### src/rtl/beam_scan_ctrl_pkg.sv
// Shared definitions for the beam scan controller: default parameters,
// FSM state type and energy/accumulator width helpers.
// Optional build macro: SQUARE_ENERGY_EN (squared-sample energy instead of |x|).
package beam_scan_pkg;

    localparam int DEF_DATA_W         = 22;
    localparam int DEF_SEL_W          = 5;
    localparam int DEF_NUM_BEAMS      = 32;
    localparam int DEF_WIN_LOG2       = 10;
    localparam int DEF_SETTLE_SAMPLES = 4;

    typedef enum logic [2:0] {
        IDLE    = 3'd0,
        SETTLE  = 3'd1,
        ACCUM   = 3'd2,
        COMPARE = 3'd3,
        FINISH  = 3'd4
    } state_e;

    // Width of one energy term. |x| of a DATA_W signed value fits DATA_W
    // unsigned bits; x^2 peaks at 2^(2*DATA_W-2), which fits 2*DATA_W-1 bits.
    function automatic int energy_w(input int data_w);
`ifdef SQUARE_ENERGY_EN
        return 2 * data_w - 1;
`else
        return data_w;
`endif
    endfunction

    // A window of 2^win_log2 terms can never overflow this width.
    function automatic int acc_w(input int data_w, input int win_log2);
        return energy_w(data_w) + win_log2;
    endfunction

endpackage

### src/rtl/beam_scan_ctrl_if.sv
// Signal bundle between the beam scan controller and its surroundings:
// frame clock and beamformed sample in, sweep control, steering and results out.
interface beam_scan_ctrl_if
    import beam_scan_pkg::*;
#(
    parameter int DATA_W = DEF_DATA_W,
    parameter int SEL_W  = DEF_SEL_W,
    parameter int ACC_W  = acc_w(DEF_DATA_W, DEF_WIN_LOG2)
);
    logic                     lr_clk;
    logic signed [DATA_W-1:0] sample_in;
    logic                     scan_start;
    logic                     scan_abort;
    logic [SEL_W-1:0]         delay_select;
    logic [SEL_W-1:0]         best_beam;
    logic [ACC_W-1:0]         best_energy;
    logic                     busy;
    logic                     done;

    // Environment side: supplies samples and sweep requests.
    modport master (
        output lr_clk, sample_in, scan_start, scan_abort,
        input  delay_select, best_beam, best_energy, busy, done
    );

    // Controller side.
    modport slave (
        input  lr_clk, sample_in, scan_start, scan_abort,
        output delay_select, best_beam, best_energy, busy, done
    );
endinterface

### src/rtl/beam_scan_ctrl_lr_strobe_sync.sv
// Brings the asynchronous frame clock into the clk domain and turns each
// rising edge into a single-cycle sample strobe.
module lr_strobe_sync (
    input  logic clk,
    input  logic rst,
    input  logic lr_clk,
    output logic strobe
);
    logic sync1;
    logic sync2;
    logic sync2_prev;

    // Two-flop synchroniser followed by an edge-history flop.
    // NOTE: sequential state uses non-blocking assignments so every flop
    // samples the pre-edge value of its neighbour, giving a true shift chain.
    always_ff @(posedge clk or negedge rst) begin
        if (!rst) begin
            sync1      <= 1'b0;
            sync2      <= 1'b0;
            sync2_prev <= 1'b0;
        end else begin
            sync1      <= lr_clk;
            sync2      <= sync1;
            sync2_prev <= sync2;
        end
    end

    assign strobe = sync2 & ~sync2_prev;
endmodule

### src/rtl/beam_scan_ctrl.sv
// Closed-loop beam steering controller. Sweeps every steering index, sums
// the energy of the beamformed output over a fixed window per index, then
// parks delay_select on the loudest beam.
// Optional build macro: SQUARE_ENERGY_EN selects squared-sample energy with a
// registered multiplier; otherwise |sample| is used and no multiplier exists.
module beam_scan_ctrl
    import beam_scan_pkg::*;
#(
    parameter int DATA_W         = DEF_DATA_W,
    parameter int SEL_W          = DEF_SEL_W,
    parameter int NUM_BEAMS      = DEF_NUM_BEAMS,
    parameter int WIN_LOG2       = DEF_WIN_LOG2,
    parameter int SETTLE_SAMPLES = DEF_SETTLE_SAMPLES
) (
    input  logic              clk,
    input  logic              rst,
    beam_scan_ctrl_if.slave   bus
);
    localparam int E_W   = energy_w(DATA_W);
    localparam int ACC_W = acc_w(DATA_W, WIN_LOG2);
    localparam int SC_W  = (SETTLE_SAMPLES > 1) ? $clog2(SETTLE_SAMPLES) : 1;

    localparam logic [SEL_W-1:0] LAST_BEAM   = SEL_W'(NUM_BEAMS - 1);
    localparam logic [SC_W-1:0]  SETTLE_LAST = SC_W'(SETTLE_SAMPLES - 1);

    state_e                   state;
    logic [SEL_W-1:0]         beam_idx;
    logic [SEL_W-1:0]         cand;
    logic [SEL_W-1:0]         best_beam;
    logic [SC_W-1:0]          settle_cnt;
    logic [WIN_LOG2:0]        win_cnt;
    logic [ACC_W-1:0]         acc;
    logic [ACC_W-1:0]         best_acc;
    logic [ACC_W-1:0]         best_energy;
    logic                     done;

    logic                     strobe;
    logic                     smp_vld;
    logic signed [DATA_W-1:0] sample_q;
    logic [DATA_W-1:0]        mag;
    logic [E_W-1:0]           term;
    logic                     win_full;
    logic                     accept;
    logic                     add_en;
    logic                     pend;

    lr_strobe_sync u_strobe (
        .clk    (clk),
        .rst    (rst),
        .lr_clk (bus.lr_clk),
        .strobe (strobe)
    );

    // Capture the sample on its strobe; smp_vld marks the cycle it is usable.
    always_ff @(posedge clk or negedge rst) begin
        if (!rst) begin
            sample_q <= '0;
            smp_vld  <= 1'b0;
        end else begin
            smp_vld <= strobe;
            if (strobe) sample_q <= bus.sample_in;
        end
    end

    // Magnitude; the most negative code maps to 2^(DATA_W-1) as unsigned.
    // NOTE: every always_comb output gets a value on every path so no latch
    // is inferred.
    always_comb begin
        mag = $unsigned(sample_q);
        if (sample_q[DATA_W-1]) mag = $unsigned(-sample_q);
    end

    assign win_full = win_cnt[WIN_LOG2];
    assign accept   = (state == ACCUM) && smp_vld && !win_full;

`ifdef SQUARE_ENERGY_EN
    logic [E_W-1:0] sq;
    logic [E_W-1:0] term_q;
    logic           accept_q;

    // Square of the magnitude; the peak value fits E_W bits exactly.
    always_comb sq = E_W'(mag) * E_W'(mag);

    // Register the product so the adder sees it one cycle after acceptance.
    always_ff @(posedge clk or negedge rst) begin
        if (!rst) begin
            term_q   <= '0;
            accept_q <= 1'b0;
        end else begin
            accept_q <= accept;
            if (accept) term_q <= sq;
        end
    end

    assign term   = term_q;
    assign add_en = accept_q;
    assign pend   = accept_q;
`else
    assign term   = mag;
    assign add_en = accept;
    assign pend   = 1'b0;
`endif

    // Sweep sequencer, window accumulator and best-beam tracking.
    always_ff @(posedge clk or negedge rst) begin
        if (!rst) begin
            state       <= IDLE;
            beam_idx    <= '0;
            cand        <= '0;
            best_beam   <= '0;
            settle_cnt  <= '0;
            win_cnt     <= '0;
            acc         <= '0;
            best_acc    <= '0;
            best_energy <= '0;
            done        <= 1'b0;
        end else begin
            done <= 1'b0;
            if (add_en) acc <= acc + ACC_W'(term);

            if (state != IDLE && bus.scan_abort) begin
                state <= IDLE;
            end else begin
                case (state)
                    IDLE: begin
                        if (bus.scan_start) begin
                            beam_idx   <= '0;
                            settle_cnt <= '0;
                            state      <= SETTLE;
                        end
                    end
                    SETTLE: begin
                        // Delay line is refilling; these samples are discarded.
                        if (smp_vld) begin
                            if (settle_cnt == SETTLE_LAST) begin
                                settle_cnt <= '0;
                                win_cnt    <= '0;
                                acc        <= '0;
                                state      <= ACCUM;
                            end else begin
                                settle_cnt <= settle_cnt + 1'b1;
                            end
                        end
                    end
                    ACCUM: begin
                        if (accept) win_cnt <= win_cnt + 1'b1;
                        // Leave only once the last term has landed in acc.
                        if (win_full && !pend) state <= COMPARE;
                    end
                    COMPARE: begin
                        // Strictly greater keeps the lower index on ties.
                        if (beam_idx == '0 || acc > best_acc) begin
                            best_acc <= acc;
                            cand     <= beam_idx;
                        end
                        if (beam_idx == LAST_BEAM) begin
                            state <= FINISH;
                        end else begin
                            beam_idx   <= beam_idx + 1'b1;
                            settle_cnt <= '0;
                            state      <= SETTLE;
                        end
                    end
                    FINISH: begin
                        best_beam   <= cand;
                        best_energy <= best_acc;
                        done        <= 1'b1;
                        state       <= IDLE;
                    end
                    default: state <= IDLE;
                endcase
            end
        end
    end

    assign bus.delay_select = (state == IDLE) ? best_beam : beam_idx;
    assign bus.best_beam    = best_beam;
    assign bus.best_energy  = best_energy;
    assign bus.busy         = (state != IDLE);
    assign bus.done         = done;
endmodule
### src/flat_wrapper.sv
// flat-port wrapper written by rule: the top's interface ports become plain ports
module beam_scan_ctrl_flat import beam_scan_pkg::*;
#(
    parameter int DATA_W         = DEF_DATA_W,
    parameter int SEL_W          = DEF_SEL_W,
    parameter int NUM_BEAMS      = DEF_NUM_BEAMS,
    parameter int WIN_LOG2       = DEF_WIN_LOG2,
    parameter int SETTLE_SAMPLES = DEF_SETTLE_SAMPLES
)
  (clk, rst, bus_lr_clk, bus_sample_in, bus_scan_start, bus_scan_abort, bus_delay_select, bus_best_beam, bus_best_energy, bus_busy, bus_done);
  beam_scan_ctrl_if #(.DATA_W(DATA_W), .SEL_W(SEL_W)) bus_i ();
  input  logic clk;
  input  logic rst;
  input wire logic [$bits(bus_i.lr_clk)-1:0] bus_lr_clk;
  input wire logic [$bits(bus_i.sample_in)-1:0] bus_sample_in;
  input wire logic [$bits(bus_i.scan_start)-1:0] bus_scan_start;
  input wire logic [$bits(bus_i.scan_abort)-1:0] bus_scan_abort;
  output wire logic [$bits(bus_i.delay_select)-1:0] bus_delay_select;
  output wire logic [$bits(bus_i.best_beam)-1:0] bus_best_beam;
  output wire logic [$bits(bus_i.best_energy)-1:0] bus_best_energy;
  output wire logic [$bits(bus_i.busy)-1:0] bus_busy;
  output wire logic [$bits(bus_i.done)-1:0] bus_done;
  assign bus_i.lr_clk = bus_lr_clk;
  assign bus_i.sample_in = bus_sample_in;
  assign bus_i.scan_start = bus_scan_start;
  assign bus_i.scan_abort = bus_scan_abort;
  assign bus_delay_select = bus_i.delay_select;
  assign bus_best_beam = bus_i.best_beam;
  assign bus_best_energy = bus_i.best_energy;
  assign bus_busy = bus_i.busy;
  assign bus_done = bus_i.done;
  beam_scan_ctrl #(.DATA_W(DATA_W), .SEL_W(SEL_W), .NUM_BEAMS(NUM_BEAMS), .WIN_LOG2(WIN_LOG2), .SETTLE_SAMPLES(SETTLE_SAMPLES)) u_core (.clk(clk), .rst(rst), .bus(bus_i));
endmodule
### config.mk
export PLATFORM = asap7
export DESIGN_NAME = beam_scan_ctrl_flat
export DESIGN_NICKNAME = d
export VERILOG_FILES = /design/src/rtl/beam_scan_ctrl_pkg.sv /design/src/rtl/beam_scan_ctrl_if.sv /design/src/rtl/beam_scan_ctrl_lr_strobe_sync.sv /design/src/rtl/beam_scan_ctrl.sv /design/src/flat_wrapper.sv
export SDC_FILE = /design/constraint.sdc
export NUM_CORES = 1
export LEC_CHECK = 0
export BUFFER_PORTS_ARGS = -buffer_cell BUFx2_ASAP7_75t_R
export CORE_MARGIN = 1
export CORE_UTILIZATION = 25
export CORNER = BC
export DETAILED_ROUTE_END_ITERATION = 12
export GPL_ROUTABILITY_DRIVEN = 0
export GPL_TIMING_DRIVEN = 0
export SKIP_CTS_REPAIR_TIMING = 1
export SLEW_MARGIN = 40
export SYNTH_ARGS = -nofsm -noshare
export SYNTH_HDL_FRONTEND = slang
export SYNTH_HIERARCHICAL = 1
export SYNTH_MINIMUM_KEEP_SIZE = 0
export SYNTH_SLANG_ARGS = --single-unit
### constraint.sdc
# times in ps, capacitances in fF
create_clock -name clk -period 870 [get_ports clk]
set_input_delay 217.5 -clock clk [delete_from_list [all_inputs] [get_ports clk]]
set_output_delay 217.5 -clock clk [all_outputs]
set_load 1 [all_outputs]
# Word level (Yosys, flattened, before mapping)

Cells that the tools add are included.

Register bits: 154

Eq/ne operators: 15
Reduce and logical (&&, ||, !) cells: 17
Order comparisons: 1
Muxes and demuxes: 28
$add $sub $neg: 5
Bitwise logic cells: 3

Operators by type and width:

| cell                                                  | number |
|---|---|
| 2-to-1 mux 32 bit                                     | 5 |
| 2-to-1 mux 11 bit                                     | 3 |
| adder 32 x 22 -> 32 bit                               | 1 |
| > comparator 32 bit                                   | 1 |
| 2-to-1 mux 22 bit                                     | 1 |
| negation 22 bit                                       | 1 |
| case mux 11 bit (2 select lines)                      | 1 |
| 2-to-1 mux 3 bit                                      | 6 |
| 2-to-1 mux 5 bit                                      | 3 |
| case mux 3 bit (4 select lines)                       | 1 |
| adder 11 x 1 -> 11 bit, second input constant         | 1 |
| case mux 5 bit (2 select lines)                       | 1 |
| AND reduction 5 bit                                   | 2 |
| 2-to-1 mux 2 bit                                      | 4 |
| AND reduction 4 bit                                   | 2 |
| equality test 3 x 2 -> 1 bit, second input constant   | 2 |
| inequality test 2 x 1 -> 1 bit, second input constant | 3 |
| inequality test 3 x 1 -> 1 bit, second input constant | 2 |
| inequality test 3 x 2 -> 1 bit, second input constant | 2 |
| case mux 2 bit (3 select lines)                       | 1 |
| nonzero test 3 bit                                    | 2 |
| adder 5 x 1 -> 5 bit, second input constant           | 1 |
| equality test 5 bit, second input constant            | 1 |
| logical NOT 5 bit                                     | 1 |
| other kinds (15)                                      | 21 |

# Longest topological paths before layout

Word-level depth: 8
Mapped depth: 15

# Cells and area by module

The synthesis kept the hierarchy.

Modules (own cells, without submodules):

| module         | area each (um^2) | cells each | instances | seq. area each (um^2) |
|---|---|---|---|---|
| beam_scan_ctrl | 154.417          | 1117       | 1         | 57.241 |
| lr_strobe_sync | 1.458            | 7          | 1         | 1.137 |

# Worst setup path after synthesis

No wires, ideal clock.

Path kind: flip-flop to output port
Start point: register u_core.state[0]
End point: output bus_delay_select[1]
Required time: 652.5 ps
Data arrival time: 165.3 ps
Setup slack: 487.2 ps
Path buffers: 3
Stages on the path, launching flop included: 8
Cell sequence: DFFASRHQNx1 BUFx2 INVx1 OR2x2 BUFx2 BUFx2 NAND2x1 OA21x2

Cells in the longest elaborated chain, start to end: 2

RTL lines:

| item                     | line                  | text |
|---|---|---|
| start: declaration       | beam_scan_ctrl.sv:26  | `state_e state;` |
| start signal: assignment | beam_scan_ctrl.sv:107 | `state <= IDLE;` |
| start signal: assignment | beam_scan_ctrl.sv:122 | `state <= IDLE;` |
| start signal: assignment | beam_scan_ctrl.sv:129 | `state <= SETTLE;` |
| logical NOT 3 bit        | beam_scan_ctrl.sv:176 | `assign bus.delay_select = (state == IDLE) ? best_beam : beam_idx;` |
| 2-to-1 mux 5 bit         | beam_scan_ctrl.sv:176 |  |
| end: declaration         | flat_wrapper.sv:18    | `output wire logic [$bits(bus_i.delay_select)-1:0] bus_delay_select;` |

No other way between the ends.

# Worst setup path after layout

Same ends and word-level chain as after synthesis.

==> impl_metrics.toml <==
[logic_synthesis]
synth_area_leaders = "DFFASRHQNx1 (37%), XNOR2x2 (8.2%), OA21x2 (7.0%)"
ys_types = 49
syn_inst = 1124
yosysTopAreaCellShare = 0.375
ys_ff_latch = 154
yosysWarningCount = 34
synth_top_cell_by_area = "DFFASRHQNx1"
synth-async-reset-ratio = 1.00
avgSynthCellArea_um2 = 0.139
netlist_area_um2 = 156
seq_area_frac_synth = 0.375
synthFlopType = "DFFASRHQNx1"

[sta]
fin_ws_ps = 398
hold_slack_ps = 31.2
max_slew_margin = 0.714
hold_viol_final = 0
fin_worst_skew_ps = 6.36
final-setup-viol-count = 0
period_needed_ps = 472
worst-slew-pin-transition_ps = 91.4
maxSlewViolCount = 0
fmax_mhz = 2120
period_share = 0.542
rsz0062_at_grt = "false"
finalSetupTns_ps = 0

[grt]
grt_pass1_wl_mm = 5.22
grt_overflow = 0
grtUsageTotal = 0.0558
first_global_vias = 9854
grt_max_degree = 48

[critical_path]
crit_start = "u_core/state[0]$_DFFE_PN0P_"
end_kind = "output port"
cp_max_fo = 10
crit_family = "buffers and inverters"
path_class = "flop to output port"
cp_cell_sequence = "BUFx2 -> INVx1 -> OR2x2 -> BUFx2 -> BUFx2 -> NAND2x1 -> OA21x2 -> BUFx2"
r2r_start = "u_core/sample_q[21]$_DFFE_PN0P_"
cpPeakStageDelay_ps = 38
setup.worst_path.start_class = "flop"
cp_num_buf_inv = 5
crit_arrival_ps = 254
cp.required_ps = 653
cp_slowest_cell = "DFFASRHQNx1"
crit_top_cell = "BUFx2"

[routing]
vias_per_cell = 6.97
vias = 10900
ant_nets = 0
wl_per_cell_um = 2.12
drtIter0Drc = 232
postRouteWirelength_mm = 3.32
drtPass1Iterations = 4
drc = 0

[power]
p_int_uw = 900
p_comb_frac = 0.513
p_sw_uw = 569
p_seq_frac = 0.260
power_leakage_nw = 103
clockPowerShare = 0.227
vdd_ir_drop_max_uv = 2500
power.density_mw_per_mm2 = 8060
swShare = 0.387

[finish]
postLayoutCellArea_um2 = 182
fin_nets = 1396
drive_above_1_share = 0.371
seq_area_um2 = 58.4
fillers = 2764
area_delta_synth_final_pct = 17.0
final_cell_mix = "DFFASRHQNx1 (154), TIEHIx1 (154), BUFx2 (132), NAND2x1 (117)"
multi_input_area_um2 = 86.7
num_antenna_cells = 0

[floorplan]
core_um2 = 618
start_util = 0.252
row_count = 92
die_h_um = 27.0
fp.dieW_um = 27.0
fp.dieArea_um2 = 727
pin_count = 71

[clock_network]
clock_latency_ps = 63
cts_tree = "done"
cts.sink_count = 154
numCtsBuffers = 17
htreeDepth = 4
cts-root-buf = "BUFx8"
path_clk_slew_ps = 11
cts_max_path_buffers = 2

[placed_design]
dp_slack_ps = 465
dpl_cell_area_um2 = 174
port_buffers = 70
dp_hpwl_mm = 2.63

[run]
drv_cap = 0

[worst_hold_path]
min_from = "u_core/u_strobe/sync1$_DFF_PN0_"
hold_class = "flop to flop"

[outcome]
outcome = "completed"
==> power groups by stage <==
stage | combinational (mW) | sequential (mW) | clock (mW)
CTS | 0.754 | 0.383 | 0.336
finish | 0.754 | 0.382 | 0.333
global route | 0.787 | 0.388 | 0.346
floorplan | 0.680 | 0.375 | 0
detailed placement | 0.752 | 0.388 | 0
global placement | 0.745 | 0.388 | 0
==> sequential cells by signal (all words and copies together) (netlist names) <==
signal	flops
u_core/acc	32
u_core/settle_cnt	2
u_core/state	3
u_core/bus.best_energy	32
u_core/sample_q	22
u_core/bus.done	1
u_core/u_strobe/sync1	1
u_core/bus.best_beam	5
u_core/best_acc	32
u_core/beam_idx	5
u_core/cand	5
u_core/u_strobe/sync2	1
u_core/u_strobe/sync2_prev	1
u_core/win_cnt	11
u_core/smp_vld	1
==> per-stage QoR <==
step | utilization | power (mW) | instances
6_report | 0.295 | 1.47 | 1565
4_1_cts | 0.295 | 1.47 | 1565
5_1_grt | 0.295 | 1.52 | 1565
3_5_place_dp | 0.281 | 1.14 | 1533
3_3_place_gp | 0.280 | 1.13 | 1530
2_1_floorplan | - | 1.06 | 1276
==> final cells by class <==
cell class,instances,share of cell area
Tie cell,154,0.0369
Inverter,108,0.0261
Sequential cell,154,0.320
Tap cell,184,0.0294
Clock buffer,18,0.0295
Buffer,71,0.0325
Timing Repair Buffer,73,0.0337
Multi-Input combinational cell,789,0.476
Clock inverter,14,0.0162
==> kinds of logic after synthesis <==
kind of cell | after synthesis | synth area share
AOI/OAI and AO/OA | 293 | 0.209
and+or+nand+nor | 373 | 0.226
adders and majority gates | 32 | 0.0274
xor gates and xnor gates | 91 | 0.0939
DFF | 154 | 0.375
buffers and inverters | 179 | 0.0686
other | 2 | 0.000561
==> layer usage <==
metal,vias to the layer above,wire (um),GRT usage,share of wire
M7,-,0,0,0
M4,51,208,0.0160,0.063
M1,4147,-,-,-
M6,0,0,0,0
M2,6248,1450,0.138,0.44
M3,464,1600,0.109,0.48
M5,0,52,0.00975,0.016
==> final timing paths <==
path | to | slack, ps | cells after the start
setup / recovery | bus_delay_select[1] | 398 | 8
hold / removal | u_core/u_strobe/sync2$_DFF_PN0_ | 31 | 1
setup reg to reg | u_core/acc[26]$_DFF_PN0_ | 468 | 15
hold reg to reg | u_core/u_strobe/sync2$_DFF_PN0_ | 31 | 1
max in group asynchronous | u_core/bus.best_beam[2]$_DFFE_PN0P_ | 619 | 3
min in group asynchronous | u_core/sample_q[17]$_DFFE_PN0P_ | 154 | 1
==> cell usage after synthesis, types with 8 or more instances <==
| library cell | number |
|---|---|
| AND4x1 | 20 |
| XNOR2x2 | 80 |
| AO221x1 | 8 |
| OA21x2 | 107 |
| NAND2x1 | 117 |
| OR4x1 | 11 |
| XOR2x2 | 8 |
| NOR2x1 | 48 |
| AOI21x1 | 20 |
| BUFx2 | 62 |
| AND3x1 | 45 |
| AO21x1 | 72 |
| DFFASRHQNx1 | 154 |
| INVx1 | 107 |
| AND2x2 | 43 |
| OR5x1 | 13 |
| MAJx2 | 31 |
| OA211x2 | 19 |
| OAI21x1 | 33 |
| OR3x1 | 30 |
| OR2x2 | 18 |
Note: power is estimated with default switching activity, not from simulation.
